==> config.mk <==
export PLATFORM = asap7
export DESIGN_NAME = area_bcd_formatter
export DESIGN_NICKNAME = d
export VERILOG_FILES = /design/src/rtl/area_bcd_formatter.sv
export SDC_FILE = /design/constraint.sdc
export NUM_CORES = 1
export LEC_CHECK = 0
export BUFFER_PORTS_ARGS = -buffer_cell BUFx2_ASAP7_75t_R
export CAP_MARGIN = 10
export CELL_PAD_IN_SITES_DETAIL_PLACEMENT = 0
export CELL_PAD_IN_SITES_GLOBAL_PLACEMENT = 1
export CORE_MARGIN = 1
export CORE_UTILIZATION = 40
export CORNER = BC
export CTS_CLUSTER_SIZE = 10
export DETAILED_ROUTE_END_ITERATION = 8
export PLACE_DENSITY = 0.82
export SLEW_MARGIN = 30
export SYNTH_ARGS = -nofsm -noshare
export SYNTH_HDL_FRONTEND = slang
export SYNTH_SLANG_ARGS = --single-unit
==> constraint.sdc <==
# times in ps, capacitances in fF
create_clock -name clk -period 200 [get_ports clk]
set_input_delay 40 -clock clk [delete_from_list [all_inputs] [get_ports clk]]
set_output_delay 40 -clock clk [all_outputs]
set_load 2 [all_outputs]
==> src/rtl/area_bcd_formatter.sv <==
// Converts the integer triangle area to BCD with a double-dabble sequencer and adds a tenths digit.
// Optional leading-zero blank mask output is enabled by defining AREA_BCD_BLANK_EN.
module area_bcd_formatter #(
    parameter int IN_W   = 10,
    parameter int DIGITS = 4
) (
    input  logic                  clk,
    input  logic                  rst,
    input  logic                  start,
    input  logic [IN_W-1:0]       q_area,
    input  logic [1:0]            r_area,
    output logic                  busy,
    output logic                  done,
    output logic [4*DIGITS-1:0]   bcd_int,
    output logic [3:0]            frac_digit
`ifdef AREA_BCD_BLANK_EN
    ,
    output logic [DIGITS-1:0]     blank
`endif
);

    localparam int BCD_W = 4 * DIGITS;
    localparam int CNT_W = $clog2(IN_W + 1);
    localparam logic [CNT_W-1:0] LAST_ITER = CNT_W'(IN_W - 1);

    typedef enum logic [1:0] {
        IDLE  = 2'd0,
        SHIFT = 2'd1,
        DONE  = 2'd2
    } state_t;

    state_t             state_r, state_s;
    logic [IN_W-1:0]    shift_r, shift_s;
    logic [BCD_W-1:0]   scratch_r, scratch_s, scratch_adj_s, bcd_int_s;
    logic [CNT_W-1:0]   cnt_r, cnt_s;
    logic               frac_r, frac_s;
    logic               busy_s, done_s;
    logic [3:0]         frac_digit_s;
    logic               unused_r_area_s;

    // Only bit0 of the remainder carries the half; bit1 is intentionally dropped.
    assign unused_r_area_s = r_area[1];

    function automatic logic [BCD_W-1:0] add3_nibbles(input logic [BCD_W-1:0] v);
        logic [BCD_W-1:0] r;
        r = v;
        for (int i = 0; i < DIGITS; i++) begin
            if (v[4*i +: 4] >= 4'd5) begin
                r[4*i +: 4] = v[4*i +: 4] + 4'd3;
            end else begin
                r[4*i +: 4] = v[4*i +: 4];
            end
        end
        return r;
    endfunction

`ifdef AREA_BCD_BLANK_EN
    logic [DIGITS-1:0] blank_s;

    function automatic logic [DIGITS-1:0] blank_mask(input logic [BCD_W-1:0] v);
        logic [DIGITS-1:0] m;
        logic              zero_above;
        m          = {DIGITS{1'b0}};
        zero_above = 1'b1;
        for (int i = DIGITS - 1; i >= 1; i--) begin
            zero_above = zero_above & (v[4*i +: 4] == 4'd0);
            m[i]       = zero_above;
        end
        m[0] = 1'b0;
        return m;
    endfunction
`endif

    // Next-state and datapath next values.
    always_comb begin
        state_s       = state_r;
        shift_s       = shift_r;
        scratch_s     = scratch_r;
        cnt_s         = cnt_r;
        frac_s        = frac_r;
        busy_s        = busy;
        done_s        = 1'b0;
        bcd_int_s     = bcd_int;
        frac_digit_s  = frac_digit;
        scratch_adj_s = add3_nibbles(scratch_r);
`ifdef AREA_BCD_BLANK_EN
        blank_s       = blank;
`endif
        case (state_r)
            IDLE, DONE: begin
                if (start) begin
                    shift_s   = q_area;
                    frac_s    = r_area[0];
                    scratch_s = {BCD_W{1'b0}};
                    cnt_s     = {CNT_W{1'b0}};
                    state_s   = SHIFT;
                    busy_s    = 1'b1;
                end else begin
                    state_s   = IDLE;
                    busy_s    = 1'b0;
                end
            end
            SHIFT: begin
                scratch_s = {scratch_adj_s[BCD_W-2:0], shift_r[IN_W-1]};
                shift_s   = {shift_r[IN_W-2:0], 1'b0};
                cnt_s     = cnt_r + CNT_W'(1);
                if (cnt_r == LAST_ITER) begin
                    state_s      = DONE;
                    busy_s       = 1'b0;
                    done_s       = 1'b1;
                    bcd_int_s    = scratch_s;
                    frac_digit_s = frac_r ? 4'd5 : 4'd0;
`ifdef AREA_BCD_BLANK_EN
                    blank_s      = blank_mask(scratch_s);
`endif
                end else begin
                    busy_s       = 1'b1;
                end
            end
            default: begin
                state_s = IDLE;
                busy_s  = 1'b0;
            end
        endcase
    end

    // State register.
    always_ff @(posedge clk) begin
        if (rst) begin
            state_r <= IDLE;
        end else begin
            state_r <= state_s;
        end
    end

    // Datapath and registered outputs.
    always_ff @(posedge clk) begin
        if (rst) begin
            shift_r    <= {IN_W{1'b0}};
            scratch_r  <= {BCD_W{1'b0}};
            cnt_r      <= {CNT_W{1'b0}};
            frac_r     <= 1'b0;
            busy       <= 1'b0;
            done       <= 1'b0;
            bcd_int    <= {BCD_W{1'b0}};
            frac_digit <= 4'd0;
`ifdef AREA_BCD_BLANK_EN
            blank      <= {{(DIGITS-1){1'b1}}, 1'b0};
`endif
        end else begin
            shift_r    <= shift_s;
            scratch_r  <= scratch_s;
            cnt_r      <= cnt_s;
            frac_r     <= frac_s;
            busy       <= busy_s;
            done       <= done_s;
            bcd_int    <= bcd_int_s;
            frac_digit <= frac_digit_s;
`ifdef AREA_BCD_BLANK_EN
            blank      <= blank_s;
`endif
        end
    end

endmodule

==> asap7_excerpts/config.mk <==
# Excerpt of asap7/config.mk
# The design's config.mk overrides what is set with ?=.
export DONT_USE_CELLS          = *x1p*_ASAP7* *xp*_ASAP7*
export DONT_USE_CELLS          += SDF* ICG*
export IO_PLACER_H             ?= M4
export IO_PLACER_V             ?= M5
export PLACE_DENSITY ?= 0.60
export MIN_ROUTING_LAYER       ?= M2
export MIN_CLK_ROUTING_LAYER   ?= M4
export MAX_ROUTING_LAYER       ?= M7
==> asap7_excerpts/tech.lef <==
# Excerpt of asap7/lef/asap7_tech_1x_201209.lef
LAYER M1
  TYPE ROUTING ;
  DIRECTION VERTICAL ;
  PITCH 0.036 ;
  WIDTH 0.018 ;
END M1
LAYER M2
  TYPE ROUTING ;
  DIRECTION HORIZONTAL ;
  WIDTH 0.018 ;
  PITCH 0.045 0.036 ;
END M2
LAYER M3
  TYPE ROUTING ;
  DIRECTION VERTICAL ;
  PITCH 0.036 ;
  WIDTH 0.018 ;
END M3
LAYER M4
  TYPE ROUTING ;
  DIRECTION HORIZONTAL ;
  PITCH 0.048 ;
  WIDTH 0.024 ;
END M4
LAYER M5
  TYPE ROUTING ;
  DIRECTION VERTICAL ;
  PITCH 0.048 ;
  WIDTH 0.024 ;
END M5
LAYER M6
  TYPE ROUTING ;
  DIRECTION HORIZONTAL ;
  PITCH 0.064 ;
  WIDTH 0.032 ;
END M6
LAYER M7
  TYPE ROUTING ;
  DIRECTION VERTICAL ;
  PITCH 0.064 ;
  WIDTH 0.032 ;
  TYPE ROUTING ;
  DIRECTION VERTICAL ;
END M7
# Excerpt of asap7/lef/asap7sc7p5t_28_R_1x_220121a.lef
SITE asap7sc7p5t
  CLASS CORE ;
  SIZE 0.054 BY 0.270 ;
END asap7sc7p5t
==> asap7_excerpts/setRC.tcl <==
# Excerpt of asap7/setRC.tcl
# Resistance in kohm and capacitance in fF, per um of wire. Final timing uses extracted values instead.
set_layer_rc -layer M2 -resistance 4.62311E-02 -capacitance 1.84542E-01
set_layer_rc -layer M3 -resistance 3.63251E-02 -capacitance 1.53955E-01
set_layer_rc -layer M4 -resistance 2.03083E-02 -capacitance 1.89434E-01
set_layer_rc -layer M5 -resistance 1.93005E-02 -capacitance 1.71593E-01
set_layer_rc -layer M6 -resistance 1.18619E-02 -capacitance 1.76146E-01
set_layer_rc -layer M7 -resistance 1.25311E-02 -capacitance 1.47030E-01
set_wire_rc -signal -resistance 3.23151E-02 -capacitance 1.73323E-01
set_wire_rc -clock -resistance 5.13971E-02 -capacitance 1.44549E-01
==> asap7_excerpts/cells.lib <==
/* Excerpt of the cell library that the flow read, with its values unchanged. Cells: for some kinds
   of gate, the type with the most total area after synthesis (run 1). It also covers part of the
   worst setup path after layout (run 1). Delay tables are given for some arcs of that path, cut to
   the rows and columns near its slews and loads. Of an arc's conditions, only those that set its
   delay on the path are kept. Units and nominal conditions, the same in each file, are given once.
   Everything else is left out. */
/* asap7/lib/NLDM/asap7sc7p5t_AO_RVT_FF_nldm_211120.lib.gz */
library (asap7sc7p5t_AO_RVT_FF_nldm_211120) {
  delay_model : table_lookup;
  capacitive_load_unit (1,ff);
  leakage_power_unit : "1pW";
  time_unit : "1ps";
  voltage_unit : "1V";
  input_threshold_pct_fall : 50;
  input_threshold_pct_rise : 50;
  nom_temperature : 0;
  nom_voltage : 0.77;
  output_threshold_pct_fall : 50;
  output_threshold_pct_rise : 50;
  slew_lower_threshold_pct_fall : 10;
  slew_lower_threshold_pct_rise : 10;
  slew_upper_threshold_pct_fall : 90;
  slew_upper_threshold_pct_rise : 90;
  operating_conditions (PVT_0P77V_0C) {
    process : 1;
    temperature : 0;
    voltage : 0.77;
  }
  lu_table_template (delay_template_7x7_x1) {
    variable_1 : input_net_transition;
    variable_2 : total_output_net_capacitance;
  }
  cell (AO21x1_ASAP7_75t_R) {
    area : 0.08748;
    pin (Y) {
      direction : output;
      function : "(A1 * A2) + (B)";
      max_capacitance : 46.08;
      timing () {
        related_pin : "A1";
        timing_sense : positive_unate;
        timing_type : combinational;
        cell_fall (delay_template_7x7_x1) {
          index_1 ("20, 40");
          index_2 ("5.76, 11.52");
          values ( \
            "31.5558, 44.9752", \
            "36.0342, 49.4996" \
          );
        }
      }
    }
    pin (A1) {
      direction : input;
      capacitance : 0.620008;
      rise_capacitance : 0.620008;
      fall_capacitance : 0.611597;
    }
    pin (A2) {
      direction : input;
      capacitance : 0.634173;
      rise_capacitance : 0.634173;
      fall_capacitance : 0.634001;
    }
    pin (B) {
      direction : input;
      capacitance : 0.634463;
      rise_capacitance : 0.626818;
      fall_capacitance : 0.634463;
    }
  }
}
/* asap7/lib/NLDM/asap7sc7p5t_INVBUF_RVT_FF_nldm_220122.lib.gz */
library (asap7sc7p5t_INVBUF_RVT_FF_nldm_211120) {
  lu_table_template (delay_template_7x7_x1) {
    variable_1 : input_net_transition;
    variable_2 : total_output_net_capacitance;
  }
  cell (INVx1_ASAP7_75t_R) {
    area : 0.04374;
    pin (Y) {
      direction : output;
      function : "!A";
      max_capacitance : 46.08;
      timing () {
        related_pin : "A";
        timing_sense : negative_unate;
        timing_type : combinational;
        cell_fall (delay_template_7x7_x1) {
          index_1 ("20, 40");
          index_2 ("2.88, 5.76");
          values ( \
            "14.3589, 21.2492", \
            "18.6943, 27.2499" \
          );
        }
      }
    }
    pin (A) {
      direction : input;
      capacitance : 0.683716;
      rise_capacitance : 0.683678;
      fall_capacitance : 0.683716;
    }
  }
}
/* asap7/lib/NLDM/asap7sc7p5t_OA_RVT_FF_nldm_211120.lib.gz */
library (asap7sc7p5t_OA_RVT_FF_nldm_211120) {
  lu_table_template (delay_template_7x7_x1) {
    variable_1 : input_net_transition;
    variable_2 : total_output_net_capacitance;
  }
  cell (OA21x2_ASAP7_75t_R) {
    area : 0.10206;
    leakage_power () {
      value : 118.393;
    }
    pin (Y) {
      direction : output;
      function : "(A1 * B) + (A2 * B)";
      max_capacitance : 92.16;
    }
    pin (A1) {
      direction : input;
      capacitance : 0.618357;
      rise_capacitance : 0.61012;
      fall_capacitance : 0.618357;
    }
    pin (A2) {
      direction : input;
      capacitance : 0.64849;
      rise_capacitance : 0.64849;
      fall_capacitance : 0.648421;
    }
    pin (B) {
      direction : input;
      capacitance : 0.636321;
      rise_capacitance : 0.636321;
      fall_capacitance : 0.629252;
    }
  }
  cell (OAI22x1_ASAP7_75t_R) {
    area : 0.1458;
    pin (Y) {
      direction : output;
      function : "(!A1 * !A2) + (!B1 * !B2)";
      max_capacitance : 46.08;
      timing () {
        related_pin : "A2";
        timing_sense : negative_unate;
        timing_type : combinational;
        when : "(!A1 * B1 * !B2)";
        cell_rise (delay_template_7x7_x1) {
          index_1 ("20, 40");
          index_2 ("0.72, 1.44");
          values ( \
            "11.1002, 13.6362", \
            "14.253, 17.5424" \
          );
        }
      }
    }
    pin (A1) {
      direction : input;
      capacitance : 1.19764;
      rise_capacitance : 1.18129;
      fall_capacitance : 1.19764;
    }
    pin (A2) {
      direction : input;
      capacitance : 1.33519;
      rise_capacitance : 1.33519;
      fall_capacitance : 1.33423;
    }
    pin (B1) {
      direction : input;
      capacitance : 1.10439;
      rise_capacitance : 1.10301;
      fall_capacitance : 1.10439;
    }
    pin (B2) {
      direction : input;
      capacitance : 1.24926;
      rise_capacitance : 1.24926;
      fall_capacitance : 1.23281;
    }
  }
}
/* asap7/lib/NLDM/asap7sc7p5t_SIMPLE_RVT_FF_nldm_211120.lib.gz */
library (asap7sc7p5t_SIMPLE_RVT_FF_nldm_250407) {
  lu_table_template (delay_template_7x7) {
    variable_1 : input_net_transition;
    variable_2 : total_output_net_capacitance;
  }
  cell (NOR2x1_ASAP7_75t_R) {
    area : 0.08748;
    cell_leakage_power : 45.8729;
    leakage_power () {
      value : 45.8729;
    }
    pin (Y) {
      direction : output;
      function : "(!A * !B)";
      max_capacitance : 46.08;
    }
    pin (A) {
      direction : input;
      capacitance : 1.08944;
      rise_capacitance : 1.05275;
      fall_capacitance : 1.08944;
    }
    pin (B) {
      direction : input;
      capacitance : 1.10419;
      rise_capacitance : 1.10419;
      fall_capacitance : 1.10223;
    }
  }
  cell (OR2x2_ASAP7_75t_R) {
    area : 0.08748;
    pin (Y) {
      direction : output;
      function : "(A) + (B)";
      max_capacitance : 92.16;
      timing () {
        related_pin : "B";
        timing_sense : positive_unate;
        timing_type : combinational;
        cell_fall (delay_template_7x7) {
          index_1 ("40, 80");
          index_2 ("2.88, 5.76, 11.52, 23.04");
          values ( \
            "27.8826, 32.067, 39.4018, 53.0628", \
            "34.3749, 38.662, 46.0449, 59.873" \
          );
        }
      }
    }
    pin (A) {
      direction : input;
      capacitance : 0.574119;
      rise_capacitance : 0.561511;
      fall_capacitance : 0.574119;
    }
    pin (B) {
      direction : input;
      capacitance : 0.572042;
      rise_capacitance : 0.572042;
      fall_capacitance : 0.571471;
    }
  }
}
/* asap7/lib/NLDM/asap7sc7p5t_SEQ_RVT_FF_nldm_220123.lib */
library (asap7sc7p5t_SEQ_RVT_FF_nldm_220123) {
  lu_table_template (delay_template_7x7) {
    variable_1 : input_net_transition;
    variable_2 : total_output_net_capacitance;
  }
  cell (DFFHQNx1_ASAP7_75t_R) {
    area : 0.2916;
    leakage_power () {
      value : 150.698;
    }
    pin (QN) {
      direction : output;
      function : "IQN";
      max_capacitance : 46.08;
      timing () {
        related_pin : "CLK";
        timing_sense : non_unate;
        timing_type : rising_edge;
        cell_rise (delay_template_7x7) {
          index_1 ("20, 40, 80");
          index_2 ("2.88, 5.76, 11.52");
          values ( \
            "46.6707, 55.7888, 71.7458", \
            "50.3807, 59.4977, 75.4545", \
            "55.2055, 64.3239, 80.2705" \
          );
        }
      }
    }
    pin (CLK) {
      direction : input;
      capacitance : 0.52201;
      rise_capacitance : 0.517449;
      fall_capacitance : 0.52201;
    }
    pin (D) {
      direction : input;
      capacitance : 0.62135;
      rise_capacitance : 0.62135;
      fall_capacitance : 0.619256;
    }
    ff (IQN,IQNN) {
      clocked_on : "CLK";
      next_state : "!D";
    }
  }
}
* Use of the excerpt's cells after synthesis (run 1)
** Instances and area
- DFFHQNx1 :: number 52, area of all instances 15.163 um2
- OA21x2 :: number 32, area of all instances 3.266 um2
- NOR2x1 :: number 23, area of all instances 2.012 um2
- INVx1 :: number 42, area of all instances 1.837 um2
- AO21x1 :: number 17, area of all instances 1.487 um2
- OAI22x1 :: number 10, area of all instances 1.458 um2
- OR2x2 :: number 2, area of all instances 0.175 um2
- types not in the excerpt (21) :: number 106, area of all instances 10.979 um2
- total :: number 284, area of all instances 36.377 um2

* Slew, load and delay along the final worst setup path (run 1)
Extracted parasitics: loads include the wires, and delays are computed at the effective capacitance, not at the whole load.
** Start of the path
- Path kind :: register to register
- Clock arrival at the launching flip-flop :: 42.4 ps
** Arcs
- DFFHQNx1 :: timing arc CLK->QN, edge in and out rise->rise, input wire delay 0.0 ps, input slew 36.0 ps, fanout 5, load 3.86 fF, cell delay 52.6 ps
- INVx1 :: timing arc A->Y, edge in and out rise->fall, input wire delay 0.3 ps, input slew 32.2 ps, fanout 7, load 5.16 fF, cell delay 23.1 ps
- AO21x1 :: timing arc A1->Y, edge in and out fall->fall, input wire delay 0.2 ps, input slew 32.6 ps, fanout 9, load 9.60 fF, cell delay 42.7 ps
- OR2x2 :: timing arc B->Y, edge in and out fall->fall, input wire delay 1.0 ps, input slew 53.3 ps, fanout 7, load 10.64 fF, cell delay 39.4 ps
- OAI22x1 :: timing arc A2->Y, edge in and out fall->rise, input wire delay 2.1 ps, input slew 34.5 ps, fanout 1, load 0.70 fF, cell delay 13.3 ps
** End of the path
- Arrival :: 217.0 ps
- Data required time :: 229.2 ps
- Path slack :: 12.2 ps

==> impl_metrics.py, run 1 <==
metrics = {
    "detailed_routing": {
        "ant_nets": 0,
        "vias": 2470,
        "drc": 0,
        "routedWlPerCell_um": 1.69,
        "vias_per_cell": 6.40,
        "detail_route.first_pass.iterations": 3,
        "drt_iter0_drc": 86,
        "wl_um": 652,
    },
    "floorplan": {
        "dieArea_um2": 133,
        "dieHeight_um": 11.5,
        "initial_core_util_pct": 40.5,
        "die_w_um": 11.5,
        "io_pins": 37,
        "core_um2": 89.8,
        "rows": 35,
    },
    "sta": {
        "post-route-min-period_ps": 188,
        "finalSetupViolCount": 0,
        "finalCritPeriodShare_pct": 93.9,
        "final_hold_viol_count": 0,
        "skew_ps": 5.27,
        "maxSlewViolCount": 0,
        "worst_slack_ps": 12.2,
        "worstMarginPinSlew_ps": 81.2,
        "fin_setup_tns_ps": 0,
        "rsz0062_at_grt": "no",
        "clock.fmax_mhz": 5330,
        "slew_headroom_pct": 74.6,
        "whs_ps": 19.1,
    },
    "grt": {
        "grt_pass1_wl_mm": 1.08,
        "overflow": 0,
        "grtUsageTotal_pct": 6.12,
        "grt_pass1_vias": 2344,
        "grt_start_max_net_pins": 21,
    },
    "placed_design": {
        "hpwl_um": 462,
        "place_area_um2": 40.4,
        "numPlacedInstances": 378,
        "dp_slack_ps": 17.1,
        "finalWeightedCongestion": 0.521,
        "portBuffers": 33,
    },
    "clock_network": {
        "cts_resized": 0,
        "cts_setup_buffers": 0,
        "clk_latency_ps": 44,
        "cts_buffers": 5,
        "tritoncts": "built",
        "htree_levels": 2,
        "cts.sinks": 52,
        "ctsLongestPathBuffers": 2,
        "cts-hold-fix-buffers": 0,
        "path_clk_slew_ps": 36,
        "cts_root_buffer": "BUFx2",
    },
    "setup_path": {
        "start_kind": "register",
        "critPathMaxFanout": 9,
        "slowest_stage": "DFFHQNx1",
        "critical_path_arrival_ps": 217,
        "timing_worst_setup_path_type": "register to register",
        "worst_path_largest_cell_delay_ps": 53,
        "path_cells": "INVx1 -> AO21x1 -> OR2x2 -> OAI22x1",
        "cp_data_required_time_ps": 229,
        "crit_path_end_kind": "register",
    },
    "cells_and_area": {
        "layout.nets": 330,
        "drive_gt1_share_pct": 34.5,
        "fillers": 450,
        "fin_area_um2": 41.3,
        "antennaDiodeCount": 0,
        "fin_cells": 386,
        "syn_to_final_growth_pct": 13.5,
    },
    "min_path": {
        "hold_path.class": "input pin to register",
    },
    "power_and_ir_drop": {
        "p_leak_nw": 24.8,
        "ir_drop_mv": 6.77,
        "powerDensity_mw_per_mm2": 17600,
    },
    "logic_synthesis": {
        "syn_area_per_cell_um2": 0.128,
        "synth_cells": 284,
        "yosysSeqAreaShare_pct": 41.7,
        "synth.distinct_cells": 28,
        "ys_warn_count": 1,
        "ys_seq_elements": 52,
        "synth_area_um2": 36.4,
    },
    "flow_run": {
        "maxCapViolCount": 0,
    },
    "outcome": {
        "outcome": "finished, final reports clean",
    },
}
[cells in the final DEF (no fill, tap or decap), types with 2 or more instances in the layout]
cell type   n
AOI21x1     4
AND3x1      9
OR4x1       4
AO32x1     11
INVx2       2
OAI22x1    10
BUFx6f      3
OAI21x1     2
BUFx12      2
INVx1      42
AO21x1     17
BUFx2      38
NOR2x1     23
OR2x2       2
DFFHQNx1   52
OA21x2     32
BUFx3       7
OR3x1       7
NAND2x1    13
AOI211x1    9
TIELOx1     2
XNOR2x2     3
AND2x2      8
OA211x2     8
[state kept, by name (all words and copies together), names as in the netlist]
name        cells
bcd_int        16
busy            1
frac_digit      1
shift_r        10
state_r         2
done            1
scratch_r      16
cnt_r           4
frac_r          1
[where the power goes]
| group | total, W | switching (W) | leakage [nW] | internal (W) |
|---|---|---|---|---|
| Clock | 0.000241 | 0.000127 | 0.761 | 0.000114 |
| Combinational | 0.0000783 | 0.0000455 | 15.5 | 0.0000328 |
| Sequential | 0.000408 | 0.00000722 | 8.54 | 0.000400 |
[cell usage after synthesis, drive strengths merged]
library cell / count / share of area (%)
TIELO: 1 / 0.12
INV: 44 / 5.4
NAND2: 14 / 3.5
OAI21: 2 / 0.64
OA21: 32 / 9.0
AND4: 2 / 0.60
OR2: 2 / 0.48
AND3: 9 / 2.2
AO22: 1 / 0.36
AND2: 9 / 2.3
AO21: 17 / 4.1
OR4: 4 / 1.1
OA211: 8 / 2.6
AO32: 11 / 3.5
OR3: 7 / 1.7
OAI22: 10 / 4.0
XNOR2: 3 / 1.3
AOI211: 9 / 4.3
NOR2: 23 / 5.5
DFFHQN: 52 / 42
BUF: 20 / 4.3
AOI21: 4 / 1.3
[path summary, 6_finish.rpt]
kind	from	end	slack [ps]	cells past startpoint
worst min-delay path	r_area[0]	frac_r	19	3
worst max-delay path	state_r[0]	scratch_r[4]	12	4
worst max register to register	state_r[0]	scratch_r[4]	12	4
worst min register to register	bcd_int[5]	bcd_int[5]	42	1
[worst max-delay path, delay by kind of cell (launching register included)]
family / cells / cell delay, ps
AO/OA/AOI/OAI: 2 / 56
buffers and inverters: 1 / 23
flip-flops: 1 / 53
AND/OR/NAND/NOR: 1 / 39
[cell families after synthesis]
logic type	Yosys count	share of synthesized area, %
buffers and inverters	64	9.66
and+or+nand+nor	70	17.4
AOI/OAI and AO/OA	94	29.8
DFF	52	41.7
xor gates and xnor gates	3	1.32
other	1	0.120
[metal layers]
layer	track usage, %	routed length (um)	up-vias
M7	0	0	-
M3	11.4	300	103
M5	1.77	21	0
M2	14.6	284	1323
M1	-	-	1018
M4	2.21	45	26
M6	0	0	0
[cell type report]
class	count	area (um2)	share of cell area [%]
Inverter	44	1.95	4.73
Multi-Input combinational cell	167	17.7	42.7
Clock buffer	8	0.948	2.29
Timing Repair Buffer	43	3.46	8.37
Sequential cell	52	15.2	36.7
Tie cell	2	0.0875	0.212
Tap cell	70	2.04	4.94
[stage by stage]
step	power [W]	util, %
after floorplan	0.000485	-
after global placement	0.000501	44.9
after detailed placement	0.000501	44.9
after CTS	0.000730	46.0
after global routing	0.000743	46.0
final	0.000727	46.0
Note: power is estimated with default switching activity, not from simulation.
==> run 2: changes to the inputs <==
--- a/config.mk
+++ b/config.mk
@@ -15,6 +15,7 @@
 export CTS_CLUSTER_SIZE = 10
 export DETAILED_ROUTE_END_ITERATION = 8
 export PLACE_DENSITY = 0.82
+export RECOVER_POWER = 25
 export SLEW_MARGIN = 30
 export SYNTH_ARGS = -nofsm -noshare
 export SYNTH_HDL_FRONTEND = slang
==> run 2 against run 1 <==
Effect of this change:
- sequential power hardly changed
- setup slack worse by 0.31 ps
- critical path depth stayed put
- clock skew is 0.24 ps higher
- register-to-register slack hardly changed
- combinational power hardly changed
- hold slack worse by 0.28 ps
- die area stayed put
- wire length is 0.15% higher
- largest cell class unchanged
- critical path type unchanged
==> impl_metrics.py, run 2 (synthesis results as in run 1) <==
metrics = {
    "outcome": {
        "outcome": "finished, final reports clean",
    },
    "sta": {
        "skew_ps": 5.51,
        "finalCritPeriodShare_pct": 94.1,
        "maxSlewViolCount": 0,
        "clock.fmax_mhz": 5320,
        "fin_setup_tns_ps": 0,
        "rsz0062_at_grt": "no",
        "slew_headroom_pct": 74.6,
        "worstMarginPinSlew_ps": 81.2,
        "post-route-min-period_ps": 188,
        "finalSetupViolCount": 0,
        "whs_ps": 18.8,
        "final_hold_viol_count": 0,
    },
    "floorplan": {
        "dieHeight_um": 11.5,
        "core_um2": 89.8,
        "die_w_um": 11.5,
        "rows": 35,
        "initial_core_util_pct": 40.5,
        "io_pins": 37,
        "dieArea_um2": 133,
    },
    "setup_path": {
        "cp_data_required_time_ps": 229,
        "r2r_cells": 4,
        "r2r_end": "scratch_r[4]",
        "rr_startpoint": "state_r[0]",
        "critPathMaxFanout": 9,
        "r2r_slack_ps": 12,
        "crit_path_end_kind": "register",
        "critical_path_arrival_ps": 217,
        "start_kind": "register",
        "timing_worst_setup_path_type": "register to register",
    },
    "grt": {
        "m4_usage_pct": 2.21,
        "grt_start_max_net_pins": 21,
        "busiest_layer": "M2",
        "grtUsageTotal_pct": 6.12,
        "grt_pass1_wl_mm": 1.08,
        "grt_pass1_vias": 2344,
        "overflow": 0,
        "grtUsagem2_pct": 14.6,
        "m3_usage_pct": 11.4,
    },
    "clock_network": {
        "clk_latency_ps": 44,
        "cts_buffers": 5,
        "ctsLongestPathBuffers": 2,
        "cts-hold-fix-buffers": 0,
        "cts.sinks": 52,
        "cts_setup_buffers": 0,
        "path_clk_slew_ps": 37,
        "cts_root_buffer": "BUFx2",
        "tritoncts": "built",
        "cts_resized": 0,
        "htree_levels": 2,
    },
    "detailed_routing": {
        "vias": 2475,
        "wl_m4_um": 46,
        "drt_iter0_drc": 86,
        "drc": 0,
        "detail_route.first_pass.iterations": 3,
        "routed-wl-m3_um": 300,
        "vias_per_cell": 6.41,
        "wl_m2_um": 284,
        "wl_um": 653,
        "ant_nets": 0,
        "routedWlPerCell_um": 1.69,
    },
    "power_and_ir_drop": {
        "p_leak_nw": 24.8,
        "report.power.total_w": 0.000727,
        "ir_drop_mv": 6.77,
        "powerDensity_mw_per_mm2": 17600,
    },
    "cells_and_area": {
        "fin_cells": 386,
        "syn_to_final_growth_pct": 13.5,
        "reg_top3": "bcd_int (16), scratch_r (16), shift_r (10)",
        "layout.nets": 330,
        "fillers": 449,
        "antennaDiodeCount": 0,
        "final_cell_mix": "DFFHQNx1, INVx1, BUFx2",
        "fin_area_um2": 41.3,
        "drive_gt1_share_pct": 34.5,
        "final_common_cell": "DFFHQNx1",
    },
    "placed_design": {
        "portBuffers": 33,
        "hpwl_um": 462,
        "finalWeightedCongestion": 0.521,
        "place_area_um2": 40.4,
        "numPlacedInstances": 378,
    },
    "min_path": {
        "hp-start": "r_area[0]",
        "hold_depth": 3,
        "holdPathEnd": "frac_r",
        "hold_path.class": "input pin to register",
    },
    "flow_run": {
        "maxCapViolCount": 0,
    },
}
## run 2: layout make-up
type                    instances  area, um2  share of cell area, %
well taps                      70       2.04                   4.94
clock buffers                   8      0.948                   2.30
inverters                      44       1.95                   4.73
repair buffers                 43       3.44                   8.33
tie cells                       2     0.0875                  0.212
flip-flops and latches         52       15.2                   36.7
multi-input cells             167       17.7                   42.8
## run 2: how the worst max path moves through the flow
stage          startpoint       endpoint  slack, ps  depth (start not counted)
3_5_place_dp   state_r[0]     bcd_int[7]         17                          5
3_3_place_gp   state_r[0]     bcd_int[3]         18                          5
5_1_grt        state_r[0]  scratch_r[13]          5                          4
2_1_floorplan    cnt_r[1]    bcd_int[11]         38                          5
4_1_cts        state_r[0]  scratch_r[14]         15                          4
6_report       state_r[0]   scratch_r[4]         12                          4
## run 2: power by group
| part | switching, W | leakage [nW] | internal [W] |
|---|---|---|---|
| logic | 0.0000455 | 15.5 | 0.0000326 |
| registers | 0.00000722 | 8.54 | 0.000400 |
| clock network | 0.000127 | 0.761 | 0.000114 |
## run 2: metal layers
layer | vias up | share of wire, %
M7 | - | 0
M6 | 0 | 0
M5 | 0 | 3.2
M4 | 26 | 7.0
M3 | 105 | 46
M2 | 1326 | 43
M1 | 1018 | -
## run 2: metrics by stage
stage	setup WS, ps	util [%]
after floorplan	38.3	-
after global placement	17.8	44.9
after detailed placement	17.1	44.9
after CTS	14.7	46.0
after global routing	5.11	46.0
final	11.9	46.0
## run 2: worst max-delay path, cell delays in order (launching register included)
cell and delay (ps):
DFFHQNx1 53, INVx1 23, AO21x1 43, OR2x2 39
OAI22x1 13
==> run 3: changes to the inputs <==
--- a/config.mk
+++ b/config.mk
@@ -6,7 +6,6 @@
 export NUM_CORES = 1
 export LEC_CHECK = 0
 export BUFFER_PORTS_ARGS = -buffer_cell BUFx2_ASAP7_75t_R
-export CAP_MARGIN = 10
 export CELL_PAD_IN_SITES_DETAIL_PLACEMENT = 0
 export CELL_PAD_IN_SITES_GLOBAL_PLACEMENT = 1
 export CORE_MARGIN = 1
@@ -14,7 +13,7 @@
 export CORNER = BC
 export CTS_CLUSTER_SIZE = 10
 export DETAILED_ROUTE_END_ITERATION = 8
-export PLACE_DENSITY = 0.82
+export PLACE_DENSITY = 0.69
 export RECOVER_POWER = 25
 export SLEW_MARGIN = 30
 export SYNTH_ARGS = -nofsm -noshare
==> run 3 against run 2 <==
Effect of this change:
- maximum frequency is 5.7% higher
- total power shrank 6.3%
- clock power shrank 19%
- count of clock-buffer cells in the layout shrank 1
- non-clock buffer count grew 2
- critical path type unchanged
- global-route usage grew 0.21 points
- first-iteration DRC count fell by 49%
- cell count up 0.26%
- register-to-register slack gained 10 ps
- setup slack improved by 10 ps
- via count shrank 0.48%
- highest routed layer unchanged
==> impl_metrics.py, run 3 (synthesis results as in run 1) <==
metrics = {
    "detailed_routing": {
        "detail_route.first_pass.iterations": 3,
        "drt_iter0_drc": 44,
        "vias": 2463,
        "wl_m2_um": 296,
        "routed-wl-m3_um": 315,
        "drc": 0,
        "wl_m4_um": 44,
        "ant_nets": 0,
        "wl_um": 675,
        "vias_per_cell": 6.36,
        "routedWlPerCell_um": 1.74,
    },
    "floorplan": {
        "io_pins": 37,
        "rows": 35,
        "core_um2": 89.8,
        "dieArea_um2": 133,
        "initial_core_util_pct": 40.5,
        "die_w_um": 11.5,
        "dieHeight_um": 11.5,
    },
    "sta": {
        "clock.fmax_mhz": 5620,
        "maxSlewViolCount": 0,
        "fin_setup_tns_ps": 0,
        "skew_ps": 3.69,
        "final_hold_viol_count": 0,
        "finalCritPeriodShare_pct": 89.0,
        "rsz0062_at_grt": "no",
        "worst_slack_ps": 22.1,
        "post-route-min-period_ps": 178,
        "worstMarginPinSlew_ps": 79.3,
        "slew_headroom_pct": 75.2,
        "whs_ps": 8.45,
        "finalSetupViolCount": 0,
    },
    "setup_path": {
        "cp_data_required_time_ps": 230,
        "critPathMaxFanout": 7,
        "slowest_stage": "DFFHQNx1",
        "path_cells": "AND2x2 -> AO21x1 -> BUFx3 -> OR3x1 -> OAI21x1",
        "crit_path_end_kind": "register",
        "start_kind": "register",
        "timing_worst_setup_path_type": "register to register",
        "worst_path_largest_cell_delay_ps": 52,
        "critical_path_arrival_ps": 208,
    },
    "clock_network": {
        "tritoncts": "built",
        "cts_root_buffer": "BUFx2",
        "cts.sinks": 52,
        "path_clk_slew_ps": 33,
        "ctsLongestPathBuffers": 2,
        "clk_latency_ps": 42,
        "htree_levels": 2,
        "cts_resized": 0,
        "cts_buffers": 5,
        "cts-hold-fix-buffers": 0,
        "cts_setup_buffers": 0,
    },
    "cells_and_area": {
        "final_common_cell": "DFFHQNx1",
        "reg_top3": "bcd_int (16), scratch_r (16), shift_r (10)",
        "layout.nets": 332,
        "antennaDiodeCount": 0,
        "finish.utilization_pct": 45.7,
        "syn_to_final_growth_pct": 12.9,
        "drive_gt1_share_pct": 34.7,
        "final_cell_mix": "DFFHQNx1, INVx1, BUFx2",
    },
    "power_and_ir_drop": {
        "powerDensity_mw_per_mm2": 16600,
        "swShare_pct": 25.6,
        "ir_drop_mv": 4.32,
        "p_comb_share_pct": 11.4,
        "p_leak_nw": 24.6,
        "clock_power_share_pct": 28.8,
        "internal_power_w": 0.000507,
        "p_sw_w": 0.000174,
        "seqPwrFrac_pct": 59.8,
    },
    "grt": {
        "overflow": 0,
        "grt_start_max_net_pins": 17,
        "grt_pass1_vias": 2425,
        "grtUsageTotal_pct": 6.34,
        "grt_pass1_wl_mm": 1.10,
    },
    "placed_design": {
        "dp_slack_ps": 25.6,
        "hpwl_um": 477,
        "portBuffers": 33,
        "finalWeightedCongestion": 0.520,
    },
    "min_path": {
        "hold_path.class": "input pin to register",
    },
    "flow_run": {
        "maxCapViolCount": 0,
    },
    "outcome": {
        "outcome": "finished, final reports clean",
    },
}
## run 3: cell type report
cell class | instances | area (um2)
Timing Repair Buffer | 45 | 3.50
Tap cell | 70 | 2.04
Tie cell | 2 | 0.0875
Sequential cell | 52 | 15.2
Clock buffer | 7 | 0.671
Inverter | 44 | 1.95
Multi-Input combinational cell | 167 | 17.7
Fill cell | 496 | 48.7
## run 3: layer usage
metal / up-vias / global-route usage [%] / share of wire [%]
M7: - / 0 / 0
M6: 0 / 0 / 0
M5: 0 / 1.89 / 2.8
M4: 25 / 1.97 / 6.5
M3: 99 / 12.3 / 47
M2: 1318 / 14.8 / 44
M1: 1021 / - / -
## run 3: path summary, 6_finish.rpt
| check | start | endpoint | slack (ps) | depth (start not counted) |
|---|---|---|---|---|
| worst max-delay path | state_r[0] | scratch_r[9] | 22 | 5 |
| worst max register to register | state_r[0] | scratch_r[9] | 22 | 5 |
| worst min-delay path | rst | bcd_int[9] | 8 | 2 |
| worst min register to register | scratch_r[13] | scratch_r[13] | 42 | 1 |
## run 3: through the flow
step / std cells / instance area [um2] / power [W]
final: 387 / 41.1 / 0.000681
after global routing: 387 / 41.1 / 0.000700
after global placement: 380 / 40.4 / 0.000501
after detailed placement: 380 / 40.4 / 0.000501
after floorplan: 285 / 36.4 / 0.000485
after CTS: 387 / 41.1 / 0.000687
## run 3: power groups by stage
stage	Clock [W]	Combinational [W]	Sequential, W
finish	0.000196	0.0000777	0.000408
detailed placement	0	0.0000783	0.000423
floorplan	0	0.0000629	0.000422
global route	0.000210	0.0000822	0.000408
global placement	0	0.0000782	0.000423
CTS	0.000201	0.0000786	0.000408
## run 3: critical path, delay by kind of cell (launching register included)
family	cells	cell delay [ps]
DFF	1	52
and+or+nand+nor	2	47
AOI/OAI and AO/OA	2	38
buffers and inverters	1	26
